File: config.mk
export PLATFORM = asap7
export DESIGN_NAME = vector_ops_pipe_flat
export DESIGN_NICKNAME = d
export VERILOG_FILES = /design/src/rtl/vector_ops_pkg.sv /design/src/rtl/vector_ops_if.sv /design/src/rtl/vector_ops_alu.sv /design/src/rtl/vector_ops_pipe.sv /design/src/flat_wrapper.sv
export SDC_FILE = /design/constraint.sdc
export NUM_CORES = 1
export LEC_CHECK = 0
export BUFFER_PORTS_ARGS = -buffer_cell BUFx2_ASAP7_75t_R
export CAP_MARGIN = 40
export CORE_MARGIN = 1.5
export CORE_UTILIZATION = 31
export CORNER = BC
export CTS_BUF_LIST = BUFx8_ASAP7_75t_R BUFx16f_ASAP7_75t_R
export DETAILED_ROUTE_END_ITERATION = 16
export PLACE_DENSITY_LB_ADDON = 0.12
export SETUP_SLACK_MARGIN = 50.0
export SLEW_MARGIN = 20
export SYNTH_ARGS = -nofsm -noshare
export SYNTH_HDL_FRONTEND = slang
export SYNTH_SLANG_ARGS = --single-unit
export TNS_END_PERCENT = 30
File: constraint.sdc
# times in ps, capacitances in fF
create_clock -name clk -period 470 [get_ports clk]
set_input_delay 141 -clock clk [delete_from_list [all_inputs] [get_ports clk]]
set_output_delay 141 -clock clk [all_outputs]
set_load 2 [all_outputs]
File: src/rtl/vector_ops_pkg.sv
// vector_ops_pkg: opcodes and width helpers shared by the vector_ops pipeline.
package vector_ops_pkg;
  localparam logic [2:0] OP_PASS  = 3'd0;
  localparam logic [2:0] OP_BREV  = 3'd1;
  localparam logic [2:0] OP_HSWAP = 3'd2;
  localparam logic [2:0] OP_ROTL  = 3'd3;
  localparam logic [2:0] OP_ROTR  = 3'd4;
  localparam logic [2:0] OP_POPC  = 3'd5;
  localparam logic [2:0] OP_RAND  = 3'd6;
  localparam logic [2:0] OP_INV   = 3'd7;
  function automatic int popc_w(input int width);
    return $clog2(width + 1);
  endfunction
endpackage

File: src/rtl/vector_ops_if.sv
// vector_ops_if: valid/ready input and output streams of the vector_ops pipeline.
interface vector_ops_if #(parameter int WIDTH = 8);
  logic             in_valid;
  logic             in_ready;
  logic [WIDTH-1:0] in_data;
  logic [2:0]       in_op;
  logic             out_valid;
  logic             out_ready;
  logic [WIDTH-1:0] out_data;
  logic             out_flag;
  logic [2:0]       out_op;
  modport master(output in_valid, in_data, in_op, out_ready,
                 input in_ready, out_valid, out_data, out_flag, out_op);
  modport slave(input in_valid, in_data, in_op, out_ready,
                output in_ready, out_valid, out_data, out_flag, out_op);
endinterface

File: src/rtl/vector_ops_alu.sv
// vector_ops_alu: combinational bit-level transform of one operand plus its reduction XOR.
module vector_ops_alu
  import vector_ops_pkg::*;
#(
  parameter int WIDTH = 8
) (
  input  logic [WIDTH-1:0] operand,
  input  logic [2:0]       op,
  output logic [WIDTH-1:0] result,
  output logic             flag
);
  localparam int PW = popc_w(WIDTH);
  logic [WIDTH-1:0] brev;
  logic [PW-1:0]    popc;
  always_comb begin
    brev = '0;
    popc = '0;
    for (int i = 0; i < WIDTH; i++) begin
      brev[i] = operand[WIDTH-1-i];
      popc    = popc + PW'(operand[i]);
    end
    case (op)
      OP_PASS:  result = operand;
      OP_BREV:  result = brev;
      OP_HSWAP: result = {operand[WIDTH/2-1:0], operand[WIDTH-1:WIDTH/2]};
      OP_ROTL:  result = {operand[WIDTH-2:0], operand[WIDTH-1]};
      OP_ROTR:  result = {operand[0], operand[WIDTH-1:1]};
      OP_POPC:  result = WIDTH'(popc);
      OP_RAND:  result = {WIDTH{&operand}};
      default:  result = ~operand;
    endcase
    flag = ^operand;
  end
endmodule

File: src/rtl/vector_ops_pipe.sv
// vector_ops_pipe: two-stage valid/ready vector transform pipeline with
// a parity accumulator and saturating transfer counter on the output stream.
module vector_ops_pipe #(
  parameter int WIDTH = 8,
  parameter int CNT_W = 8
) (
  input  logic             clk,
  input  logic             rst,
  vector_ops_if.slave      bus,
  input  logic             clr_acc,
  output logic             acc_parity,
  output logic [CNT_W-1:0] sample_cnt
);
  logic             s1_valid_q, s1_valid_d;
  logic [WIDTH-1:0] s1_data_q, s1_data_d;
  logic [2:0]       s1_op_q, s1_op_d;
  logic             s2_valid_q, s2_valid_d;
  logic [WIDTH-1:0] s2_data_q, s2_data_d;
  logic             s2_flag_q, s2_flag_d;
  logic [2:0]       s2_op_q, s2_op_d;
  logic             acc_q, acc_d;
  logic [CNT_W-1:0] cnt_q, cnt_d;
  logic [WIDTH-1:0] alu_res;
  logic             alu_flag;
  logic             s1_adv, s2_adv, xfer;
  vector_ops_alu #(.WIDTH(WIDTH)) u_alu (
    .operand(s1_data_q),
    .op     (s1_op_q),
    .result (alu_res),
    .flag   (alu_flag)
  );
  always_comb begin
    s2_adv     = !s2_valid_q || bus.out_ready;
    s1_adv     = !s1_valid_q || s2_adv;
    xfer       = s2_valid_q && bus.out_ready;
    s1_valid_d = s1_adv ? bus.in_valid : s1_valid_q;
    s1_data_d  = (s1_adv && bus.in_valid) ? bus.in_data : s1_data_q;
    s1_op_d    = (s1_adv && bus.in_valid) ? bus.in_op : s1_op_q;
    s2_valid_d = s2_adv ? s1_valid_q : s2_valid_q;
    s2_data_d  = (s2_adv && s1_valid_q) ? alu_res : s2_data_q;
    s2_flag_d  = (s2_adv && s1_valid_q) ? alu_flag : s2_flag_q;
    s2_op_d    = (s2_adv && s1_valid_q) ? s1_op_q : s2_op_q;
    // a clear in the same cycle as a transfer discards that transfer
    acc_d      = clr_acc ? 1'b0 : xfer ? acc_q ^ s2_flag_q : acc_q;
    cnt_d      = clr_acc ? '0 : (xfer && cnt_q != '1) ? cnt_q + CNT_W'(1) : cnt_q;
  end
  always_ff @(posedge clk) begin
    if (rst) begin
      s1_valid_q <= 1'b0;
      s1_data_q  <= '0;
      s1_op_q    <= '0;
      s2_valid_q <= 1'b0;
      s2_data_q  <= '0;
      s2_flag_q  <= 1'b0;
      s2_op_q    <= '0;
      acc_q      <= 1'b0;
      cnt_q      <= '0;
    end else begin
      s1_valid_q <= s1_valid_d;
      s1_data_q  <= s1_data_d;
      s1_op_q    <= s1_op_d;
      s2_valid_q <= s2_valid_d;
      s2_data_q  <= s2_data_d;
      s2_flag_q  <= s2_flag_d;
      s2_op_q    <= s2_op_d;
      acc_q      <= acc_d;
      cnt_q      <= cnt_d;
    end
  end
  assign bus.in_ready  = s1_adv;
  assign bus.out_valid = s2_valid_q;
  assign bus.out_data  = s2_data_q;
  assign bus.out_flag  = s2_flag_q;
  assign bus.out_op    = s2_op_q;
  assign acc_parity    = acc_q;
  assign sample_cnt    = cnt_q;
endmodule
File: src/flat_wrapper.sv
// flat-port wrapper written by rule: the top's interface ports become plain ports
module vector_ops_pipe_flat 
#(
  parameter int WIDTH = 8,
  parameter int CNT_W = 8
)
  (clk, rst, clr_acc, acc_parity, sample_cnt, bus_in_valid, bus_in_data, bus_in_op, bus_out_ready, bus_in_ready, bus_out_valid, bus_out_data, bus_out_flag, bus_out_op);
  vector_ops_if #(.WIDTH(WIDTH)) bus_i ();
  input  logic clk;
  input  logic rst;
  input  logic clr_acc;
  output logic acc_parity;
  output logic [CNT_W-1:0] sample_cnt;
  input wire logic [$bits(bus_i.in_valid)-1:0] bus_in_valid;
  input wire logic [$bits(bus_i.in_data)-1:0] bus_in_data;
  input wire logic [$bits(bus_i.in_op)-1:0] bus_in_op;
  input wire logic [$bits(bus_i.out_ready)-1:0] bus_out_ready;
  output wire logic [$bits(bus_i.in_ready)-1:0] bus_in_ready;
  output wire logic [$bits(bus_i.out_valid)-1:0] bus_out_valid;
  output wire logic [$bits(bus_i.out_data)-1:0] bus_out_data;
  output wire logic [$bits(bus_i.out_flag)-1:0] bus_out_flag;
  output wire logic [$bits(bus_i.out_op)-1:0] bus_out_op;
  assign bus_i.in_valid = bus_in_valid;
  assign bus_i.in_data = bus_in_data;
  assign bus_i.in_op = bus_in_op;
  assign bus_i.out_ready = bus_out_ready;
  assign bus_in_ready = bus_i.in_ready;
  assign bus_out_valid = bus_i.out_valid;
  assign bus_out_data = bus_i.out_data;
  assign bus_out_flag = bus_i.out_flag;
  assign bus_out_op = bus_i.out_op;
  vector_ops_pipe #(.WIDTH(WIDTH), .CNT_W(CNT_W)) u_core (.clk(clk), .rst(rst), .bus(bus_i), .clr_acc(clr_acc), .acc_parity(acc_parity), .sample_cnt(sample_cnt));
endmodule
==> results.json, run 1 <==
{
  "ys_types": 29,
  "vias_per_cell": 6.68,
  "netSwitchingPower_w": 0.0000807,
  "dp_slack_ps": 83.0,
  "path_class": "reg -> reg",
  "maxSlewHeadroom_pct": 56.0,
  "cts_sinks": 34,
  "avgSynthCellArea_sq_um": 0.119,
  "synthTopCellsByCount": "39 x INVx1, 34 x DFFHQNx1, 22 x OA211x2",
  "yosysTopAreaCell": "DFFHQNx1",
  "synth_fp_nets": 276,
  "postCtsSetupRepairBufs": 0,
  "critical_path_arrival_ps": 416,
  "ys.flop_type": "DFFHQNx1",
  "worst_pin_slew_ps": 141,
  "dr_wl_m3_um": 304,
  "start_util_pct": 31.7,
  "clkTransAtPathRegs_ps": 12,
  "fin_ws_ps": 88.0,
  "vdd_ir_drop_max_uv": 1960,
  "setup_tns_ps": 0,
  "yosysWarnings": 1,
  "die_x_um": 12.9,
  "clkPwrFrac_pct": 34.0,
  "worstPathRequired_ps": 504,
  "gp_congestion": 0.525,
  "drive_gt1_share_pct": 37.9,
  "finalSetupViolations": 0,
  "synth_top_area_share_pct": 32.5,
  "clk_path_buf_depth": 2,
  "crit_path_start_kind": "flop",
  "cts-root-buf": "BUFx8",
  "crit_fanout": 6,
  "diodes": 0,
  "tritoncts": "done",
  "drtPass1Iterations": 2,
  "power_frac_comb_pct": 22.8,
  "final-hold-violation-count": 0,
  "synth_seq_cells": 34,
  "finClkSkew_ps": 1.66,
  "critPathCaptureType": "flop",
  "die_h_um": 12.9,
  "intPower_w": 0.000210,
  "min_period_ps": 382,
  "hold_buffers": 0,
  "wl_um": 713,
  "synthTopCellsByArea": "DFFHQNx1 33%, OA211x2 8.4%, OA21x2 6.4%",
  "hold_path.class": "reg -> reg",
  "m4_length_um": 61,
  "fillers": 481,
  "core-area_sq_um": 96.1,
  "seq_area_frac_synth_pct": 32.5,
  "ant_nets": 0,
  "rows": 36,
  "powerDensity_nw_per_um2": 8270,
  "initialDrtViolationCount": 50,
  "drc": 0,
  "cts_made_buffers": 5,
  "grt.total_usage_pct": 5.31,
  "port-buffer-count": 38,
  "grt_setup_unrepaired": "false",
  "syn-cell-area_sq_um": 30.5,
  "synth_most_common_cell": "INVx1",
  "fin_crit_sh_pct": 81.3,
  "clk_latency_ps": 36,
  "max_freq_mhz": 2620,
  "grt_pass1_wl_um": 1130,
  "status": "finished clean",
  "seq_power_share_pct": 43.2,
  "htree_levels": 2,
  "ios": 39,
  "grt_pass1_vias": 2123,
  "grt.overflow.total": 0,
  "cts-resized-gates": 0,
  "fin_nets": 305,
  "grt_max_degree": 28,
  "wl_m2_um": 321,
  "p_leak_nw": 21.9,
  "synth-async-reset-ratio_pct": 0,
  "synthCells": 256,
  "swShare_pct": 27.8,
  "route.vias.total": 2384,
  "hpwl_um": 536,
  "area_growth_syn_to_layout_pct": 15.4,
  "drv_cap": 0,
  "dieArea_sq_um": 167,
  "wire_per_inst_um": 2.00,
  "slew_violations": 0
}
==> power groups by stage <==
stage               Sequential [W]  Combinational [W]   Clock, W
floorplan                 0.000123          0.0000627          0
global placement          0.000129          0.0000668          0
detailed placement        0.000129          0.0000665          0
CTS                       0.000126          0.0000667   0.000100
global route              0.000126          0.0000694   0.000103
finish                    0.000126          0.0000664  0.0000988
==> logic make-up (layout without fill, tap and decap cells) <==
kind of cell               count (synthesis)  in the layout  share of synthesized area [%]
AOI/OAI and AO/OA                         77             77                           27.3
xor gates and xnor gates                   6              6                           3.16
adders and majority gates                  4              4                           2.68
buffers and inverters                     55             84                           9.90
DFF                                       34             34                           32.5
and+or+nand+nor                           80             80                           24.4
==> per-layer routing <==
metal	vias to the layer above	global-route usage [%]	part of all wire [%]
M3	144	9.27	43
M6	0	0	0
M7	-	0	0
M1	945	-	-
M5	0	1.60	3.5
M2	1268	13.5	45
M4	27	1.68	8.6
==> layout by cell type, fill, tap and decap left out, types with 2 or more instances in the layout <==
master,count
OR3x1,14
NOR2x1,12
AO221x1,4
OA211x2,22
FAx1,4
OA21x2,19
OR4x1,7
AND2x2,9
AO21x1,18
AO32x1,8
OAI21x1,2
AND3x1,13
INVx1,39
AND4x1,3
XNOR2x2,3
AND2x4,2
XOR2x2,3
OR2x2,3
NAND2x1,12
AOI21x1,3
BUFx8,6
DFFHQNx1,34
BUFx2,38
OR5x1,3
==> critical path: stages (launching register included) <==
cell      delay, ps
DFFHQNx1         54
FAx1             52
FAx1             56
INVx1            14
FAx1             52
OR2x2            29
FAx1             38
AND2x2           18
AO32x1           21
OR4x1            24
AO32x1           21
==> cell type report <==
| type | instances | area (sq um) | area share (%) |
|---|---|---|---|
| clock buffer | 6 | 1.05 | 2.99 |
| clock inverter | 1 | 0.0729 | 0.207 |
| inverter | 39 | 1.71 | 4.85 |
| multi-input combinational | 167 | 17.5 | 49.9 |
| sequential | 34 | 9.91 | 28.2 |
| tap | 72 | 2.10 | 5.97 |
| timing repair buffer | 38 | 2.77 | 7.88 |
==> final timing paths <==
check | from | to | slack [ps] | cells after the start
setup / recovery | u_core.s1_data_q[3] | u_core.bus.out_data[1] | 88 | 10
hold / removal | u_core.sample_cnt[0] | u_core.sample_cnt[0] | 44 | 1
setup reg to reg | u_core.s1_data_q[3] | u_core.bus.out_data[1] | 88 | 10
hold reg to reg | u_core.sample_cnt[0] | u_core.sample_cnt[0] | 44 | 1
==> registers in the layout, summed over array words and instances, names as in the netlist <==
signal	cells
u_core.s1_op_q	3
u_core.bus.out_op	3
u_core.acc_parity	1
u_core.s1_data_q	8
u_core.s1_valid_q	1
u_core.bus.out_flag	1
u_core.sample_cnt	8
u_core.bus.out_data	8
u_core.bus.out_valid	1
==> through the flow <==
step                      std cells  power, W  cell area [sq um]  utilization [%]  hold WS [ps]
after CTS                       357  0.000292               35.2             36.6          43.3
final                           357  0.000291               35.2             36.6          43.7
after floorplan                 256  0.000185               30.5                -          40.6
after global placement          350  0.000196               34.0             35.4          43.3
after global routing            357  0.000299               35.2             36.6          46.0
after detailed placement        350  0.000195               34.0             35.4          42.3
No activity file was read; power rests on OpenSTA's default activity.
==> run 2: changes to the inputs <==
- clock period: 470 -> 390 ps (I/O delays scaled with it)
==> run 2 against run 1 <==
  * Critical path depth did not move
  * Largest power group unchanged
  * Highest routed layer unchanged
  * Hold slack got worse by 0.42 ps
  * Clock skew rose by 0.20 ps
  * Flip-flop and latch count did not move
  * Clock power rose by 11%
  * Count of clock-buffer cells in the layout fell by 1
  * Cell area rose by 2.5%
==> results.json, run 2 (synthesis results as in run 1) <==
{
  "ant_nets": 0,
  "fin_nets": 316,
  "fin_crit_sh_pct": 87.3,
  "crit_buf_inv": 1,
  "crit_fanout": 2,
  "clk_latency_ps": 36,
  "wire_per_inst_um": 1.96,
  "clkTransAtPathRegs_ps": 12,
  "max_freq_mhz": 2940,
  "tritoncts": "done",
  "powerDensity_nw_per_um2": 9760,
  "slowest_stage": "FAx1",
  "port-buffer-count": 38,
  "hold_path.class": "reg -> reg",
  "drtPass1Iterations": 3,
  "fillers": 496,
  "core-area_sq_um": 96.1,
  "layout_commonest_cell": "INVx1",
  "vdd_ir_drop_max_uv": 2050,
  "grt_pass1_wl_um": 1150,
  "path_common_cell": "FAx1",
  "dpl.cell_count": 355,
  "diodes": 0,
  "finClkSkew_ps": 1.85,
  "maxSlewHeadroom_pct": 55.8,
  "grt.total_usage_pct": 5.32,
  "cts_made_buffers": 5,
  "die_h_um": 12.9,
  "slew_violations": 0,
  "path_class": "reg -> reg",
  "layout.cells.non_filler": 369,
  "finalSetupViolations": 0,
  "rows": 36,
  "start_util_pct": 31.7,
  "cts-root-buf": "BUFx8",
  "grt_max_degree": 28,
  "p_leak_nw": 22.8,
  "drc": 0,
  "drive_gt1_share_pct": 40.1,
  "cts_sinks": 34,
  "gp_congestion": 0.546,
  "area_growth_syn_to_layout_pct": 18.3,
  "clk_path_buf_depth": 2,
  "grt.overflow.total": 0,
  "register_area_sq_um": 9.93,
  "mostFrequentLayoutCells": "41 x INVx1, 38 x BUFx2, 33 x DFFHQNx1",
  "crit_family": "adder cells",
  "initialDrtViolationCount": 147,
  "critical_path_arrival_ps": 374,
  "hpwl_um": 545,
  "status": "finished clean",
  "grt_setup_unrepaired": "true",
  "dieArea_sq_um": 167,
  "route.vias.total": 2401,
  "ios": 39,
  "die_x_um": 12.9,
  "hold_buffers": 0,
  "drv_cap": 0,
  "wl_um": 724,
  "max_stage_delay_ps": 48,
  "setup_tns_ps": 0,
  "crit_path_start_kind": "flop",
  "final_util_pct": 37.5,
  "min_period_ps": 340,
  "worstPathCellList": "FAx1 > FAx1 > INVx1 > FAx1 > OR2x2 > FAx1 > AND2x2 > AO32x1 > OR4x1 > AO32x1",
  "multi_input_area_sq_um": 17.5,
  "worstPathRequired_ps": 424,
  "vias_per_cell": 6.51,
  "worst_pin_slew_ps": 142,
  "critPathCaptureType": "flop",
  "htree_levels": 2,
  "grt_pass1_vias": 2235,
  "final-hold-violation-count": 0
}
-- run 2: cell type report --
class                      instances  share of cell area (%)
multi-input combinational        167                    48.7
inverter                          39                    4.73
sequential                        34                    27.5
clock inverter                     3                   0.445
timing repair buffer              49                    10.4
clock buffer                       5                    2.43
tap                               72                    5.83
-- run 2: timing repair --
item,in CTS,in global routing
endpoints found under the setup margin,2,3
pin swaps,2,2
gates cloned,0,0
setup buffers,4,2
gates resized for setup,0,0
-- run 2: metrics by stage --
step / instance area [sq um] / hold slack [ps] / total power [W] / setup WS (ps)
floorplan: 30.5 / 40.6 / 0.000224 / 24.2
global placement: 34.5 / 43.1 / 0.000238 / 14.5
detailed placement: 34.5 / 42.7 / 0.000237 / 8.12
CTS: 35.9 / 43.3 / 0.000349 / 41.6
global route: 36.0 / 45.5 / 0.000361 / 37.4
finish: 36.0 / 43.3 / 0.000352 / 49.7
-- run 2: report_power, final --
part / total [W] / internal (W) / leakage, nW / switching (W)
Sequential: 0.000150 / 0.000140 / 5.57 / 0.0000104
Clock: 0.000110 / 0.0000605 / 0.843 / 0.0000490
Combinational: 0.0000920 / 0.0000505 / 16.4 / 0.0000415
Total: 0.000352 / 0.000251 / 22.8 / 0.000101
-- run 2: path summary, 6_finish.rpt --
kind	start	endpoint	slack [ps]	cells past startpoint
max	u_core.s1_data_q[3]	u_core.bus.out_data[1]	50	10
min	u_core.sample_cnt[0]	u_core.sample_cnt[0]	43	1
max reg2reg	u_core.s1_data_q[3]	u_core.bus.out_data[1]	50	10
min reg2reg	u_core.sample_cnt[0]	u_core.sample_cnt[0]	43	1
-- run 2: routing by layer --
metal | share of wire, % | global-route usage, % | wire [um] | up-vias
M3 | 45 | 10.0 | 327 | 125
M5 | 2.8 | 1.48 | 20 | 0
M1 | - | - | - | 969
M7 | 0 | 0 | 0 | -
M4 | 8.4 | 1.72 | 61 | 27
M2 | 43 | 12.7 | 314 | 1280
M6 | 0 | 0 | 0 | 0
==> run 3: changes to the inputs <==
- CORE_MARGIN: 1.5 -> 1
==> run 3 against run 2 <==
  * Highest routed layer unchanged
  * Largest cell class unchanged
  * Worst setup slack lost 3.0 ps
  * First-iteration DRC count fell by 19%
  * Count of clock-buffer cells in the layout is the same
  * Largest power group unchanged
  * Hold slack worse by 0.19 ps
  * Via count is 0.75% higher
==> results.json, run 3 (synthesis results as in run 1) <==
{
  "gp_congestion": 0.537,
  "vias_per_cell": 6.56,
  "worstPathRequired_ps": 424,
  "diodes": 0,
  "crit_fanout": 2,
  "worstHoldStart": "u_core.sample_cnt[0]",
  "initialDrtViolationCount": 119,
  "ant_nets": 0,
  "fin_crit_sh_pct": 88.0,
  "ios": 39,
  "hold_path.class": "reg -> reg",
  "min_period_ps": 343,
  "grt_pass1_wl_um": 1130,
  "wire_per_inst_um": 1.93,
  "cts-root-buf": "BUFx8",
  "dieArea_sq_um": 142,
  "slew_violations": 0,
  "drc": 0,
  "fin_nets": 316,
  "maxSlewHeadroom_pct": 54.5,
  "whs_endpoint": "u_core.sample_cnt[0]",
  "critPathCaptureType": "flop",
  "dpl.cell_count": 355,
  "area_growth_syn_to_layout_pct": 18.3,
  "clk_path_buf_depth": 2,
  "finalSetupViolations": 0,
  "dp_slack_ps": 9.40,
  "hold_ws_ps": 43.1,
  "dpl_cell_area_sq_um": 34.5,
  "core-area_sq_um": 96.1,
  "wl_um": 714,
  "fin_area_sq_um": 36.0,
  "grt.total_usage_pct": 6.43,
  "tritoncts": "done",
  "final-hold-violation-count": 0,
  "drtPass1Iterations": 4,
  "layout_commonest_cell": "INVx1",
  "r2r_end": "u_core.bus.out_data[1]",
  "hold_buffers": 0,
  "p_leak_nw": 22.8,
  "grt_pass1_vias": 2285,
  "rows": 36,
  "ff2ff_path_depth": 10,
  "status": "finished clean",
  "hold_path_depth": 1,
  "drv_cap": 0,
  "layout.cells.non_filler": 369,
  "worst_pin_slew_ps": 146,
  "finClkSkew_ps": 1.43,
  "die_h_um": 11.9,
  "vdd_ir_drop_max_uv": 3010,
  "grt.overflow.total": 0,
  "crit_path_start_kind": "flop",
  "reg2reg_from": "u_core.s1_data_q[1]",
  "grt_setup_unrepaired": "true",
  "cts-resized-gates": 0,
  "clkTransAtPathRegs_ps": 11,
  "path_class": "reg -> reg",
  "htree_levels": 2,
  "max_freq_mhz": 2910,
  "hpwl_um": 537,
  "grt_max_degree": 28,
  "drive_gt1_share_pct": 40.1,
  "clk_latency_ps": 36,
  "mostFrequentLayoutCells": "41 x INVx1, 38 x BUFx2, 33 x DFFHQNx1",
  "port-buffer-count": 38,
  "route.vias.total": 2419,
  "cts_sinks": 34,
  "fin_ws_ps": 46.6,
  "critical_path_arrival_ps": 377,
  "die_x_um": 11.9,
  "setup_tns_ps": 0,
  "start_util_pct": 31.7,
  "powerDensity_nw_per_um2": 9790,
  "r2r_slack_ps": 47,
  "cts_made_buffers": 5
}
[run 3: cell counts in the layout (fill, tap and decap cells not counted)]
No cell type changed its count.
[run 3: area by class of cell]
cell class	count	area [sq um]
inverter	39	1.71
tap	72	2.10
multi-input combinational	167	17.5
clock inverter	3	0.160
timing repair buffer	49	3.73
clock buffer	5	0.875
fill	498	60.0
sequential	34	9.93
[run 3: where the power goes]
part	switching, W	internal, W
clock	0.0000497	0.0000605
sequential	0.0000105	0.000140
combinational	0.0000418	0.0000506
[run 3: worst max path at each step]
stage,slack [ps],start,endpoint,cells past startpoint
after floorplan,24,u_core.s1_data_q[3],u_core.bus.out_data[1],10
after global placement,15,u_core.s1_data_q[1],u_core.bus.out_data[1],10
after detailed placement,9,u_core.s1_data_q[1],u_core.bus.out_data[1],10
after CTS,41,u_core.s1_data_q[3],u_core.bus.out_data[1],10
after global routing,36,u_core.s1_data_q[1],u_core.bus.out_data[1],10
final,47,u_core.s1_data_q[1],u_core.bus.out_data[1],10
[run 3: repair_timing]
action | 4_1_cts | 5_1_grt
endpoints found under the hold margin | 0 | 0
pin swaps | 2 | 2
endpoints found under the setup margin | 2 | 3
setup buffers | 4 | 2
[run 3: through the flow]
| step | utilization, % | power [W] |
|---|---|---|
| 3_3_place_gp | 35.9 | 0.000238 |
| 6_report | 37.5 | 0.000353 |
| 5_1_grt | 37.5 | 0.000362 |
| 2_1_floorplan | - | 0.000224 |
| 3_5_place_dp | 35.9 | 0.000238 |
| 4_1_cts | 37.3 | 0.000350 |
[run 3: critical path, cell delays in order (launching register included)]
cell,delay [ps]
DFFHQNx1,45
FAx1,47
FAx1,39
INVx1,14
FAx1,50
OR2x2,23
FAx1,38
AND2x2,18
AO32x1,21
OR4x1,24
AO32x1,22
[run 3: per-layer routing]
| layer | vias to the layer above | global-route usage, % | routed length (um) |
|---|---|---|---|
| M1 | 969 | - | - |
| M2 | 1294 | 15.6 | 309 |
| M3 | 129 | 11.9 | 317 |
| M4 | 27 | 1.88 | 60 |
| M5 | 0 | 2.01 | 26 |
| M6 | 0 | 0 | 0 |
| M7 | - | 0 | 0 |
